==> config.mk <==
export PLATFORM = ihp-sg13g2
export DESIGN_NAME = mdu_iterative
export DESIGN_NICKNAME = d
export VERILOG_FILES = /design/src/rtl/mdu_pkg.sv /design/src/rtl/mdu_div_step.sv /design/src/rtl/mdu_iterative.sv
export SDC_FILE = /design/constraint.sdc
export NUM_CORES = 1
export LEC_CHECK = 0
export BUFFER_PORTS_ARGS = -buffer_cell sg13g2_buf_2
export CORE_ASPECT_RATIO = 0.5
export CORE_UTILIZATION = 55
export DETAILED_ROUTE_END_ITERATION = 16
export GPL_TIMING_DRIVEN = 1
export PLACE_DENSITY = 0.78
export SKIP_LAST_GASP = 1
export SLEW_MARGIN = 20
export SYNTH_ARGS = -nofsm -noshare
export SYNTH_HDL_FRONTEND = slang
export SYNTH_SLANG_ARGS = --single-unit
==> constraint.sdc <==
create_clock -name clk -period 3.1 [get_ports clk]
set_input_delay 0.31 -clock clk [delete_from_list [all_inputs] [get_ports clk]]
set_output_delay 0.31 -clock clk [all_outputs]
set_load 0.02 [all_outputs]
==> src/rtl/mdu_pkg.sv <==
// Shared types and decode helpers for the iterative RV32M multiply/divide unit.
package mdu_pkg;

    localparam int XLEN = 32;

    typedef enum logic [2:0] {
        OP_MUL    = 3'b000,
        OP_MULH   = 3'b001,
        OP_MULHSU = 3'b010,
        OP_MULHU  = 3'b011,
        OP_DIV    = 3'b100,
        OP_DIVU   = 3'b101,
        OP_REM    = 3'b110,
        OP_REMU   = 3'b111
    } mdu_op_e;

    localparam logic [1:0] ST_IDLE = 2'd0;
    localparam logic [1:0] ST_CALC = 2'd1;
    localparam logic [1:0] ST_DONE = 2'd2;

    typedef enum logic [1:0] {
        IDLE = ST_IDLE,
        CALC = ST_CALC,
        DONE = ST_DONE
    } mdu_state_e;

    function automatic logic is_div(input mdu_op_e op);
        case (op)
            OP_DIV, OP_DIVU, OP_REM, OP_REMU: return 1'b1;
            default:                          return 1'b0;
        endcase
    endfunction

    function automatic logic is_signed_a(input mdu_op_e op);
        case (op)
            OP_MULH, OP_MULHSU, OP_DIV, OP_REM: return 1'b1;
            default:                            return 1'b0;
        endcase
    endfunction

    function automatic logic is_signed_b(input mdu_op_e op);
        case (op)
            OP_MULH, OP_DIV, OP_REM: return 1'b1;
            default:                 return 1'b0;
        endcase
    endfunction

endpackage

==> src/rtl/mdu_div_step.sv <==
// One radix-2 restoring division step: shift in the next dividend bit, trial-subtract the divisor.
module mdu_div_step
    import mdu_pkg::*;
(
    input  logic [XLEN:0]   rem_i,
    input  logic [XLEN-1:0] div_i,
    input  logic            bit_i,
    output logic [XLEN:0]   rem_o,
    output logic            q_o
);

    logic [XLEN+1:0] shift_s;
    logic [XLEN:0]   trial_s;
    logic            ge_s;

    // Trial subtraction; the wrapped difference is only kept when it is non-negative.
    always_comb begin
        shift_s = {rem_i, bit_i};
        ge_s    = (shift_s >= {2'b00, div_i});
        trial_s = shift_s[XLEN:0] - {1'b0, div_i};
        if (ge_s) begin
            rem_o = trial_s;
            q_o   = 1'b1;
        end else begin
            rem_o = shift_s[XLEN:0];
            q_o   = 1'b0;
        end
    end

endmodule

==> src/rtl/mdu_iterative.sv <==
// Iterative RV32M multiply/divide unit with valid/ready handshakes on both sides.
// Define MDU_MUL_EN to build the multiply datapath; otherwise multiply ops return out_illegal.
module mdu_iterative
    import mdu_pkg::*;
(
    input  logic            clk,
    input  logic            rst_n,
    input  logic            flush,
    input  logic            in_valid,
    output logic            in_ready,
    input  logic [2:0]      in_op,
    input  logic [XLEN-1:0] in_a,
    input  logic [XLEN-1:0] in_b,
    input  logic [4:0]      in_rd,
    output logic            out_valid,
    input  logic            out_ready,
    output logic [XLEN-1:0] out_result,
    output logic [4:0]      out_rd,
    output logic            out_illegal
);

    localparam logic [XLEN-1:0] ZERO_W = {XLEN{1'b0}};
    localparam logic [XLEN-1:0] ONES_W = {XLEN{1'b1}};
    localparam logic [XLEN-1:0] MIN_W  = {1'b1, {(XLEN-1){1'b0}}};

    mdu_state_e      state_q, state_d;
    mdu_op_e         op_q, op_d;
    logic [4:0]      cnt_q, cnt_d;
    logic [4:0]      rd_q, rd_d;
    logic            sa_q, sa_d;
    logic            sb_q, sb_d;
    logic            vld_q, vld_d;
    logic [XLEN:0]   rem_q, rem_d;
    logic [XLEN-1:0] quo_q, quo_d;
    logic [XLEN-1:0] dvs_q, dvs_d;
    logic [XLEN-1:0] res_q, res_d;

    mdu_op_e         op_in_s;
    logic            accept_s;
    logic            sa_in_s, sb_in_s;
    logic [XLEN-1:0] a_mag_s, b_mag_s;
    logic            div_zero_s, div_ovf_s;
    logic [XLEN-1:0] spec_res_s;
    logic [XLEN:0]   rem_step_s;
    logic            q_bit_s;
    logic [XLEN-1:0] quo_next_s, quo_fix_s, rem_fix_s, final_res_s;

`ifdef MDU_MUL_EN
    logic [2*XLEN-1:0] acc_q, acc_d;
    logic [XLEN-1:0]   mcand_q, mcand_d;
    logic [XLEN:0]     mul_sum_s;
    logic [2*XLEN-1:0] mul_next_s, prod_fix_s;
`else
    logic              ill_q, ill_d;
`endif

    assign accept_s = in_valid && in_ready;

    mdu_div_step u_div_step (
        .rem_i (rem_q),
        .div_i (dvs_q),
        .bit_i (quo_q[XLEN-1]),
        .rem_o (rem_step_s),
        .q_o   (q_bit_s)
    );

    // Request decode: operand signs, magnitudes and the single-edge special cases.
    always_comb begin
        op_in_s    = mdu_op_e'(in_op);
        sa_in_s    = is_signed_a(op_in_s) & in_a[XLEN-1];
        sb_in_s    = is_signed_b(op_in_s) & in_b[XLEN-1];
        a_mag_s    = sa_in_s ? (~in_a + 32'd1) : in_a;
        b_mag_s    = sb_in_s ? (~in_b + 32'd1) : in_b;
        div_zero_s = is_div(op_in_s) && (in_b == ZERO_W);
        div_ovf_s  = ((op_in_s == OP_DIV) || (op_in_s == OP_REM)) &&
                     (in_a == MIN_W) && (in_b == ONES_W);
        case (op_in_s)
            OP_DIV, OP_DIVU: spec_res_s = div_zero_s ? ONES_W : MIN_W;
            OP_REM, OP_REMU: spec_res_s = div_zero_s ? in_a : ZERO_W;
            default:         spec_res_s = ZERO_W;
        endcase
    end

    // Final-iteration results with sign fix-up applied.
    always_comb begin
        quo_next_s = {quo_q[XLEN-2:0], q_bit_s};
        quo_fix_s  = (sa_q ^ sb_q) ? (~quo_next_s + 32'd1) : quo_next_s;
        rem_fix_s  = sa_q ? (~rem_step_s[XLEN-1:0] + 32'd1) : rem_step_s[XLEN-1:0];
`ifdef MDU_MUL_EN
        mul_sum_s  = {1'b0, acc_q[2*XLEN-1:XLEN]} + (acc_q[0] ? {1'b0, mcand_q} : 33'd0);
        mul_next_s = {mul_sum_s, acc_q[XLEN-1:1]};
        prod_fix_s = (sa_q ^ sb_q) ? (~mul_next_s + 64'd1) : mul_next_s;
`endif
        case (op_q)
`ifdef MDU_MUL_EN
            OP_MUL:                        final_res_s = prod_fix_s[XLEN-1:0];
            OP_MULH, OP_MULHSU, OP_MULHU:  final_res_s = prod_fix_s[2*XLEN-1:XLEN];
`endif
            OP_DIV, OP_DIVU:               final_res_s = quo_fix_s;
            OP_REM, OP_REMU:               final_res_s = rem_fix_s;
            default:                       final_res_s = ZERO_W;
        endcase
    end

    // Next-state logic for the IDLE/CALC/DONE sequencer and its datapath registers.
    always_comb begin
        state_d = state_q;
        op_d    = op_q;
        cnt_d   = cnt_q;
        rd_d    = rd_q;
        sa_d    = sa_q;
        sb_d    = sb_q;
        vld_d   = vld_q;
        rem_d   = rem_q;
        quo_d   = quo_q;
        dvs_d   = dvs_q;
        res_d   = res_q;
`ifdef MDU_MUL_EN
        acc_d   = acc_q;
        mcand_d = mcand_q;
`else
        ill_d   = ill_q;
`endif
        if (flush) begin
            state_d = IDLE;
            vld_d   = 1'b0;
        end else begin
            case (state_q)
                IDLE: begin
                    if (accept_s) begin
                        op_d    = op_in_s;
                        rd_d    = in_rd;
                        sa_d    = sa_in_s;
                        sb_d    = sb_in_s;
                        cnt_d   = 5'd31;
                        rem_d   = 33'd0;
                        quo_d   = a_mag_s;
                        dvs_d   = b_mag_s;
`ifdef MDU_MUL_EN
                        acc_d   = {32'd0, b_mag_s};
                        mcand_d = a_mag_s;
                        if (div_zero_s || div_ovf_s) begin
`else
                        ill_d   = 1'b0;
                        if (!is_div(op_in_s)) begin
                            state_d = DONE;
                            vld_d   = 1'b1;
                            res_d   = ZERO_W;
                            ill_d   = 1'b1;
                        end else if (div_zero_s || div_ovf_s) begin
`endif
                            state_d = DONE;
                            vld_d   = 1'b1;
                            res_d   = spec_res_s;
                        end else begin
                            state_d = CALC;
                        end
                    end else begin
                        state_d = IDLE;
                    end
                end
                CALC: begin
                    if (is_div(op_q)) begin
                        rem_d = rem_step_s;
                        quo_d = quo_next_s;
                    end else begin
`ifdef MDU_MUL_EN
                        acc_d = mul_next_s;
`else
                        quo_d = quo_q;
`endif
                    end
                    if (cnt_q == 5'd0) begin
                        state_d = DONE;
                        vld_d   = 1'b1;
                        res_d   = final_res_s;
                    end else begin
                        cnt_d = cnt_q - 5'd1;
                    end
                end
                DONE: begin
                    if (out_ready) begin
                        state_d = IDLE;
                        vld_d   = 1'b0;
                    end else begin
                        state_d = DONE;
                    end
                end
                default: begin
                    state_d = IDLE;
                    vld_d   = 1'b0;
                end
            endcase
        end
    end

    // State and datapath registers.
    always_ff @(posedge clk or negedge rst_n) begin
        if (!rst_n) begin
            state_q <= IDLE;
            op_q    <= OP_MUL;
            cnt_q   <= 5'd0;
            rd_q    <= 5'd0;
            sa_q    <= 1'b0;
            sb_q    <= 1'b0;
            vld_q   <= 1'b0;
            rem_q   <= 33'd0;
            quo_q   <= 32'd0;
            dvs_q   <= 32'd0;
            res_q   <= 32'd0;
`ifdef MDU_MUL_EN
            acc_q   <= 64'd0;
            mcand_q <= 32'd0;
`else
            ill_q   <= 1'b0;
`endif
        end else begin
            state_q <= state_d;
            op_q    <= op_d;
            cnt_q   <= cnt_d;
            rd_q    <= rd_d;
            sa_q    <= sa_d;
            sb_q    <= sb_d;
            vld_q   <= vld_d;
            rem_q   <= rem_d;
            quo_q   <= quo_d;
            dvs_q   <= dvs_d;
            res_q   <= res_d;
`ifdef MDU_MUL_EN
            acc_q   <= acc_d;
            mcand_q <= mcand_d;
`else
            ill_q   <= ill_d;
`endif
        end
    end

    assign in_ready   = (state_q == IDLE);
    assign out_valid  = vld_q;
    assign out_result = res_q;
    assign out_rd     = rd_q;
`ifdef MDU_MUL_EN
    assign out_illegal = 1'b0;
`else
    assign out_illegal = ill_q;
`endif

endmodule
==> results.sh, run 1 <==
export IMPL_fin_crit_ns=3.08
export IMPL_fillers=2045
export IMPL_cp_endpoint="out_result[21]$_DFFE_PN0P_"
export IMPL_netlist_area_leader_share_pct=32.5
export IMPL_avgSynthCellArea_sq_um=13.1
export IMPL_die_h_microns=177
export IMPL_outcome="complete, but fails checks"
export IMPL_wire_per_inst_microns=27.1
export IMPL_yosysTopAreaCell="dfrbpq_1"
export IMPL_final_common_cell="buf_1"
export IMPL_p_leak_uw=1.07
export IMPL_synth_distinct_cells=38
export IMPL_drt_initial_drc_count=894
export IMPL_rows=37
export IMPL_place_hpwl_microns=40000
export IMPL_synthCells=1694
export IMPL_yosys_warnings=1
export IMPL_violations="fanout limit"
export IMPL_ys_ff_latch=147
export IMPL_vias_per_cell=6.37
export IMPL_syn_to_final_growth_pct=14.2
export IMPL_cp_cell_sequence="nor2b_1 > or4_1 > nand4_1 > and4_2 > or4_1 > o21ai_1 > a21o_2 > buf_1 > o21ai_1 > a221oi_1 > nand4_1 > buf_4 > nor4_2 > buf_1 > nand3_1 > o21ai_1 > xor2_1 > a221oi_1 > a21oi_1"
export IMPL_power_uw=8060
export IMPL_required_ns=3.27
export IMPL_vias=11900
export IMPL_cap_violations=0
export IMPL_ys_flop_type="dfrbpq_1"
export IMPL_critPathLaunchType="flop"
export IMPL_drive_gt1_share_pct=12.5
export IMPL_dp_slack_ns=-0.0115
export IMPL_gp_congestion=0.516
export IMPL_ant_nets=0
export IMPL_crit_path_max_incr_delay_ns=0.24
export IMPL_slew_headroom_pct=79.6
export IMPL_dieArea_sq_um=56500
export IMPL_hold_path_class="in -> reg"
export IMPL_worst_path_max_delay_cell="dfrbpq_1"
export IMPL_taps=0
export IMPL_seq_area_frac_synth_pct=32.5
export IMPL_setup_worst_path_end_class="flop"
export IMPL_core_area_sq_um=39700
export IMPL_crit_type="reg -> reg"
export IMPL_synth_area_top_cells="dfrbpq_1 32%, o21ai_1 8.1%, xnor2_1 7.8%"
export IMPL_worstSetupPathDepth=19
export IMPL_hold_violations=0
export IMPL_skew_ns=0.00632
export IMPL_die_x_microns=319
export IMPL_irDropWorstVdd_mv=7.58
export IMPL_cts_hold_buf=0
export IMPL_grt_max_degree=17
export IMPL_syn_area_sq_um=22200
export IMPL_worst_hold_path_num_cells=2
export IMPL_slew_viol_final=0
export IMPL_clk_pin_slew_ns=0.02
export IMPL_cts_tree="built"
export IMPL_grt_setup_unrepaired="true"
export IMPL_finalSetupTns_ns=0
export IMPL_drv_fanout=1
export IMPL_wirelength_microns=50700
export IMPL_critPathBufInv=3
export IMPL_worstMarginPinSlew_ns=0.512
export IMPL_crit_top_cell="o21ai_1"
export IMPL_clock_path_buffers=3
export IMPL_path_delay_family="simple AND/OR/NAND/NOR gates"
export IMPL_finalSetupViolCount=0
export IMPL_fin_nets=1939
export IMPL_overflow=0
export IMPL_numCtsBuffers=49
export IMPL_start_util_pct=55.9
export IMPL_timing_fmax_mhz=325
export IMPL_r2r_slack_ns=0.02
export IMPL_portBuffers=116
export IMPL_clk_root_buffer_cell="buf_16"
export IMPL_worstPathArrival_ns=3.24
export IMPL_grt_pass1_wl_microns=77100
export IMPL_antenna_cells=0
export IMPL_grt_pass1_vias=11600
export IMPL_clock_latency_ns=0.29
export IMPL_setup_worst_path_start="dvs_q[16]$_DFFE_PN0P_"
export IMPL_cp_max_fo=6
export IMPL_r2r_cells=19
export IMPL_top_level_ports=117
export IMPL_antenna_found_initial=0
export IMPL_layout_common_cells="206 x buf_1, 197 x o21ai_1, 191 x nand2_1"
export IMPL_r2r_end="out_result[21]$_DFFE_PN0P_"
export IMPL_clock_sinks=147
export IMPL_drtPass1Iterations=7
export IMPL_syn_nets=1771
export IMPL_r2r_start="dvs_q[16]$_DFFE_PN0P_"
export IMPL_drcViolationCount=0
export IMPL_fin_crit_sh_pct=99.3
export IMPL_htreeDepth=5
export IMPL_track_usage_pct=11.6
export IMPL_power_density_nw_per_um2=318
export IMPL_worst_slack_ns=0.0225
## cells by family after synthesis
| logic type | synth area share (%) |
|---|---|
| xor gates and xnor gates | 11.6 |
| AOI/OAI and AO/OA | 17.7 |
| DFF | 32.5 |
| buffers and inverters | 11.5 |
| and+or+nand+nor | 25.3 |
| muxes | 1.47 |
## synthesized netlist by cell type, types with 14 or more instances
cell	count
nand2b_1	40
xor2_1	59
nand2_1	193
mux2_1	18
inv_1	75
o21ai_1	197
a21o_1	14
a21oi_1	124
nand4_1	30
a221oi_1	32
nor3_1	35
nor4_1	18
buf_1	160
nor2b_1	43
nor2_1	154
buf_2	39
and2_1	28
a22oi_1	26
buf_4	21
or3_1	14
nand3_1	32
dfrbpq_1	147
xnor2_1	119
## per-layer routing
layer,part of all wire (%),GRT usage [%],routed length [microns]
Metal5,0.071,0,36
Metal4,4.7,0,2380
Metal3,48,19.9,24100
Metal2,48,27.1,24100
## per-stage QoR
stage / area [sq um] / utilization, % / std cells / hold WS [ns]
CTS: 25000 / 63.0 / 1841 / 0.163
detailed placement: 22700 / 57.2 / 1778 / 0.277
floorplan: 22200 / - / 1694 / 0.268
global route: 25400 / 63.9 / 1873 / 0.161
finish: 25400 / 63.9 / 1873 / 0.187
global placement: 22700 / 57.2 / 1778 / 0.272
## worst register-to-register path: cells and delay by family, from the launching register on
kind            cells  stage delay (ns)
buf+inv             3             0.38
simple gates        8             1.26
xor+xnor            1             0.13
compound gates      7             0.95
flops               1             0.24
## area by class of cell
cell class              instances  area (sq um)  share of cell area [%]
clock buffers                  49          2220                    8.77
clock inverters                13          70.8                   0.279
inverters                      77           425                    1.67
multi-input cells            1239         12500                    49.3
flip-flops and latches        147          7220                    28.5
repair buffers                348          2910                    11.5
## how the worst min path moves through the flow
stage                            start                 endpoint
4_1_cts                          flush    out_valid$_DFFE_PN0P_
5_1_grt                          flush    out_valid$_DFFE_PN0P_
6_report                         flush    out_valid$_DFFE_PN0P_
2_1_floorplan    rem_q[32]$_DFFE_PN0P_    rem_q[32]$_DFFE_PN0P_
3_3_place_gp   out_illegal$_DFFE_PN0P_  out_illegal$_DFFE_PN0P_
3_5_place_dp   out_illegal$_DFFE_PN0P_  out_illegal$_DFFE_PN0P_
## flip-flops by register name, indices dropped and copies added (netlist names)
name         flops
cnt_q            5
dvs_q           32
op_q             2
out_illegal      1
out_rd           5
out_result      32
out_valid        1
quo_q           32
rem_q           33
sa_q             1
sb_q             1
state_q          2
## timing repair
action	4_1_cts	5_1_grt
setup buffers	1	32
setup endpoints to repair	1	21
pin swaps	1	34
gates resized for setup	0	31
## power breakdown
part / switching, uW / internal, uW
combinational: 925 / 659
sequential: 261 / 3070
clock: 847 / 2300
total: 2030 / 6020
(Power assumes the default switching activity.)
==> run 2: changes to the inputs <==
Settings changed: CORE_ASPECT_RATIO 0.5 to 2.
==> results.sh, run 2 (synthesized netlist as in run 1, its figures left out) <==
export IMPL_outcome="complete, but fails checks"
export IMPL_violations="fanout limit, setup timing"
export IMPL_wire_per_inst_microns=27.5
export IMPL_irDropWorstVdd_mv=15.4
export IMPL_vias_per_cell=6.63
export IMPL_vias=12800
export IMPL_skew_ns=0.00604
export IMPL_drt_initial_drc_count=1206
export IMPL_cts_hold_buf=0
export IMPL_wl_metal3_microns=18700
export IMPL_worstMarginPinSlew_ns=0.445
export IMPL_grt_pass1_wl_microns=79800
export IMPL_final_common_cell="buf_1"
export IMPL_wirelength_microns=53200
export IMPL_place_hpwl_microns=42200
export IMPL_finish_utilization_pct=65.3
export IMPL_fin_crit_ns=3.11
export IMPL_final_instance_count_excl_fill=1937
export IMPL_required_ns=3.26
export IMPL_core_area_sq_um=39600
export IMPL_rows=74
export IMPL_taps=0
export IMPL_p_clk_share_pct=38.4
export IMPL_start_util_pct=56.0
export IMPL_dp_cells=1844
export IMPL_slew_headroom_pct=82.2
export IMPL_clock_latency_ns=0.29
export IMPL_drcViolationCount=0
export IMPL_dieArea_sq_um=56500
export IMPL_grt_setup_unrepaired="true"
export IMPL_combPwrFrac_pct=20.7
export IMPL_gp_congestion=0.526
export IMPL_portBuffers=116
export IMPL_clock_sinks=147
export IMPL_clk_root_buffer_cell="buf_16"
export IMPL_worst_hold_slack_ns=0.189
export IMPL_htreeDepth=5
export IMPL_wl_metal2_microns=28400
export IMPL_top_level_ports=117
export IMPL_fin_crit_sh_pct=100
export IMPL_grt_pass1_vias=11600
export IMPL_critPathLaunchType="flop"
export IMPL_numCtsBuffers=49
export IMPL_clock_path_buffers=3
export IMPL_slew_viol_final=0
export IMPL_syn_to_final_growth_pct=16.5
export IMPL_regMostFlops="rem_q"
export IMPL_setup_worst_path_start="dvs_q[26]$_DFFE_PN0P_"
export IMPL_overflow=0
export IMPL_grt_max_degree=17
export IMPL_die_h_microns=319
export IMPL_cap_violations=0
export IMPL_antenna_found_initial=0
export IMPL_r2r_cells=21
export IMPL_p_switching_uw=2030
export IMPL_largest_reg_flops=33
export IMPL_cp_endpoint="out_result[18]$_DFFE_PN0P_"
export IMPL_pwr_share_seq_pct=41.0
export IMPL_crit_type="reg -> reg"
export IMPL_p_sw_share_pct=25.0
export IMPL_finalSetupTns_ns=-0.00732
export IMPL_setup_worst_path_end_class="flop"
export IMPL_metal4_length_microns=6120
export IMPL_finalSetupViolCount=1
export IMPL_r2r_end="out_result[18]$_DFFE_PN0P_"
export IMPL_worstPathArrival_ns=3.26
export IMPL_antenna_cells=0
export IMPL_worst_slack_ns=-0.00732
export IMPL_layout_common_cells="261 x buf_1, 197 x o21ai_1, 189 x nand2_1"
export IMPL_clk_pin_slew_ns=0.02
export IMPL_p_int_uw=6070
export IMPL_drive_gt1_share_pct=12.8
export IMPL_timing_fmax_mhz=322
export IMPL_power_density_nw_per_um2=313
export IMPL_cp_max_fo=5
export IMPL_p_leak_uw=1.03
export IMPL_hold_violations=0
export IMPL_hold_path_class="in -> reg"
export IMPL_r2r_start="dvs_q[26]$_DFFE_PN0P_"
export IMPL_ant_nets=0
export IMPL_r2r_slack_ns=-0.007
export IMPL_drtPass1Iterations=5
export IMPL_fin_nets=2003
export IMPL_cts_tree="built"
export IMPL_die_x_microns=177
export IMPL_drv_fanout=1
export IMPL_fillers=2056
export IMPL_track_usage_pct=12.3
==> run 2: worst min path at each step <==
stage	from	to	slack [ns]	depth (start not counted)
detailed placement	cnt_q[4]$_DFFE_PN0P_	cnt_q[4]$_DFFE_PN0P_	0.29	2
finish	flush	state_q[0]$_DFFE_PN0P_	0.19	2
CTS	flush	state_q[0]$_DFFE_PN0P_	0.16	2
global placement	out_illegal$_DFFE_PN0P_	out_illegal$_DFFE_PN0P_	0.28	2
floorplan	rem_q[32]$_DFFE_PN0P_	rem_q[32]$_DFFE_PN0P_	0.27	2
global route	flush	state_q[0]$_DFFE_PN0P_	0.15	2
==> run 2: what timing repair did <==
item / CTS / global route
pin swaps: 8 / 46
setup endpoints to repair: 13 / 22
gates cloned: 0 / 0
setup buffers: 8 / 25
resized for setup: 7 / 30
==> run 2: layout make-up <==
type | count | area (sq um) | share of cell area, %
clock inverters | 13 | 70.8 | 0.274
clock buffers | 49 | 2220 | 8.60
repair buffers | 412 | 3370 | 13.0
inverters | 77 | 428 | 1.66
flip-flops and latches | 147 | 7210 | 27.9
multi-input cells | 1239 | 12500 | 48.5
==> run 2: critical path: stages (launching register included) <==
cell and delay (ns):
dfrbpq_2 0.20, nand2b_2 0.13, a221oi_1 0.17, buf_2 0.14
nor3_1 0.05, o21ai_1 0.13, and2_2 0.15, nor4_2 0.06
buf_1 0.10, a21oi_2 0.10, buf_1 0.13, a21o_1 0.15
a221oi_1 0.14, nand3b_1 0.19, nor4_2 0.17, buf_2 0.14
buf_8 0.09, nand2_2 0.05, o21ai_1 0.13, xnor2_1 0.13
a221oi_1 0.31, a21oi_1 0.12
==> run 2: routing by layer <==
metal	global-route usage [%]	up-vias	part of all wire (%)
Metal1	-	6218	-
Metal3	15.0	780	35
Metal5	0	-	0.0038
Metal2	35.1	5841	53
Metal4	1.29	2	12
==> run 2: metrics by stage <==
stage	worst slack, ns	cell area, sq um	total power [uW]
4_1_cts	0.000671	25500	8030
5_1_grt	-0.243	25800	8380
2_1_floorplan	0.178	22200	4450
3_5_place_dp	-0.0616	23100	4900
6_report	-0.00732	25800	8090
3_3_place_gp	0.0663	23100	4840
==> run 2: power groups by stage <==
| stage | Clock (uW) | Sequential (uW) | Combinational (uW) |
|---|---|---|---|
| final | 3100 | 3310 | 1670 |
| after global routing | 3210 | 3350 | 1820 |
| after floorplan | 0 | 3220 | 1230 |
| after CTS | 3120 | 3310 | 1610 |
| after detailed placement | 0 | 3320 | 1580 |
| after global placement | 0 | 3310 | 1530 |
==> run 3: changes to the inputs <==
Settings changed: CORE_MARGIN from default to 20.
==> results.sh, run 3 (synthesized netlist as in run 1, its figures left out) <==
export IMPL_finish_utilization_pct=65.4
export IMPL_fin_crit_ns=3.09
export IMPL_slew_headroom_pct=82.0
export IMPL_overflow=0
export IMPL_antenna_cells=0
export IMPL_die_h_microns=324
export IMPL_top_level_ports=117
export IMPL_grt_setup_unrepaired="true"
export IMPL_start_util_pct=56.0
export IMPL_dieArea_sq_um=59000
export IMPL_track_usage_pct=11.5
export IMPL_place_hpwl_microns=41500
export IMPL_fillers=1996
export IMPL_die_x_microns=182
export IMPL_r2r_cells=22
export IMPL_drive_gt1_share_pct=13.1
export IMPL_layout_common_cells="252 x buf_1, 197 x o21ai_1, 190 x nand2_1"
export IMPL_vias_per_cell=6.61
export IMPL_portBuffers=116
export IMPL_power_density_nw_per_um2=312
export IMPL_numCtsBuffers=49
export IMPL_regMostFlops="rem_q"
export IMPL_wire_per_inst_microns=27.2
export IMPL_required_ns=3.26
export IMPL_placed_cell_area_sq_um=23000
export IMPL_core_area_sq_um=39600
export IMPL_slew_viol_final=0
export IMPL_clk_pin_slew_ns=0.02
export IMPL_largest_reg_flops=33
export IMPL_clock_sinks=147
export IMPL_grt_max_degree=17
export IMPL_fin_crit_sh_pct=99.7
export IMPL_grt_pass1_wl_microns=79200
export IMPL_violations="fanout limit"
export IMPL_cap_violations=0
export IMPL_r2r_end="out_result[18]$_DFFE_PN0P_"
export IMPL_crit_type="reg -> reg"
export IMPL_drtPass1Iterations=6
export IMPL_cp_max_fo=7
export IMPL_drt_initial_drc_count=1073
export IMPL_cp_endpoint="out_result[18]$_DFFE_PN0P_"
export IMPL_fin_nets=1994
export IMPL_critPathLaunchType="flop"
export IMPL_rows=74
export IMPL_multiInputGateArea_sq_um=12600
export IMPL_final_common_cell="buf_1"
export IMPL_htreeDepth=5
export IMPL_taps=0
export IMPL_cts_hold_buf=0
export IMPL_r2r_start="dvs_q[28]$_DFFE_PN0P_"
export IMPL_hold_path_class="in -> reg"
export IMPL_p_leak_uw=1.04
export IMPL_syn_to_final_growth_pct=16.7
export IMPL_design_area_sq_um=25900
export IMPL_finalSetupViolCount=0
export IMPL_setup_worst_path_end_class="flop"
export IMPL_r2r_slack_ns=0.008
export IMPL_irDropWorstVdd_mv=5.88
export IMPL_wirelength_microns=52500
export IMPL_hold_violations=0
export IMPL_skew_ns=0.0111
export IMPL_vias=12700
export IMPL_antenna_found_initial=0
export IMPL_setup_worst_path_start="dvs_q[28]$_DFFE_PN0P_"
export IMPL_regArea_sq_um=7210
export IMPL_clock_path_buffers=3
export IMPL_grt_pass1_vias=11700
export IMPL_drcViolationCount=0
export IMPL_worstMarginPinSlew_ns=0.452
export IMPL_worstPathArrival_ns=3.25
export IMPL_timing_fmax_mhz=323
export IMPL_ant_nets=0
export IMPL_drv_fanout=1
export IMPL_power_uw=8080
export IMPL_gp_congestion=0.534
export IMPL_outcome="complete, but fails checks"
export IMPL_clock_latency_ns=0.29
export IMPL_cts_tree="built"
export IMPL_clk_root_buffer_cell="buf_16"
==> run 3: changes by cell type in the layout (fill, tap and decap cells not counted), moves of 3 or more <==
cell / change
buf_1: -9
buf_8: +5
nor3_1: -4
nor3_2: +4
a21oi_1: -3
a21oi_2: +3
buf_4: -3
==> run 3: metrics by stage <==
stage          instances  worst slack, ns  setup TNS, ns  hold slack [ns]
6_report            1928          0.00844              0            0.195
5_1_grt             1928           -0.161          -1.51            0.145
4_1_cts             1891          0.00278              0            0.147
3_5_place_dp        1826          -0.0404         -0.133            0.295
3_3_place_gp        1826           0.0299              0            0.281
2_1_floorplan       1694            0.178              0            0.268
==> run 3: worst min-delay path by stage <==
stage | from | to | slack (ns) | cells after the start
after floorplan | rem_q[32]$_DFFE_PN0P_ | rem_q[32]$_DFFE_PN0P_ | 0.27 | 2
after global placement | rem_q[32]$_DFFE_PN0P_ | rem_q[32]$_DFFE_PN0P_ | 0.28 | 2
after detailed placement | out_result[18]$_DFFE_PN0P_ | out_result[18]$_DFFE_PN0P_ | 0.30 | 2
after CTS | flush | out_valid$_DFFE_PN0P_ | 0.15 | 2
after global routing | flush | out_valid$_DFFE_PN0P_ | 0.15 | 2
final | flush | out_valid$_DFFE_PN0P_ | 0.19 | 2
==> run 3: repair_timing <==
action	4_1_cts	5_1_grt
resized for setup	2	51
setup buffers	3	37
pin swaps	4	53
endpoints found under the setup margin	9	21
==> run 3: critical path, stage by stage (launching register included) <==
cell and delay [ns]:
dfrbpq_2 0.22, buf_8 0.09, a221oi_1 0.07, buf_2 0.11, nor4_2 0.09, o21ai_1 0.12, and2_1 0.11, nor4_2 0.22
buf_2 0.14, a21o_2 0.17, o21ai_1 0.13, a221oi_1 0.18, nand4_1 0.13, buf_4 0.12, nor4_2 0.13, buf_2 0.14
buf_8 0.09, nand2_2 0.05, o21ai_1 0.12, xnor2_1 0.12, a221oi_1 0.20, buf_2 0.14, a21oi_1 0.06
==> run 3: where the power goes <==
part / switching, uW / internal (uW)
Sequential: 257 / 3060
Clock: 815 / 2300
Combinational: 950 / 694
Total: 2020 / 6060
==> run 3: per-layer routing <==
metal | vias to the layer above | GRT usage, % | routed length, microns
Metal5 | - | 0 | 55
Metal3 | 719 | 14.6 | 18900
Metal2 | 5817 | 31.7 | 28100
Metal1 | 6201 | - | -
Metal4 | 10 | 1.87 | 5540
==> run 3: final cells by class <==
class / count / share of cell area [%]
clock inverter: 13 / 0.273
clock buffer: 49 / 8.58
timing repair buffer: 403 / 13.0
sequential: 147 / 27.8
inverter: 77 / 1.65
multi-input combinational: 1239 / 48.7
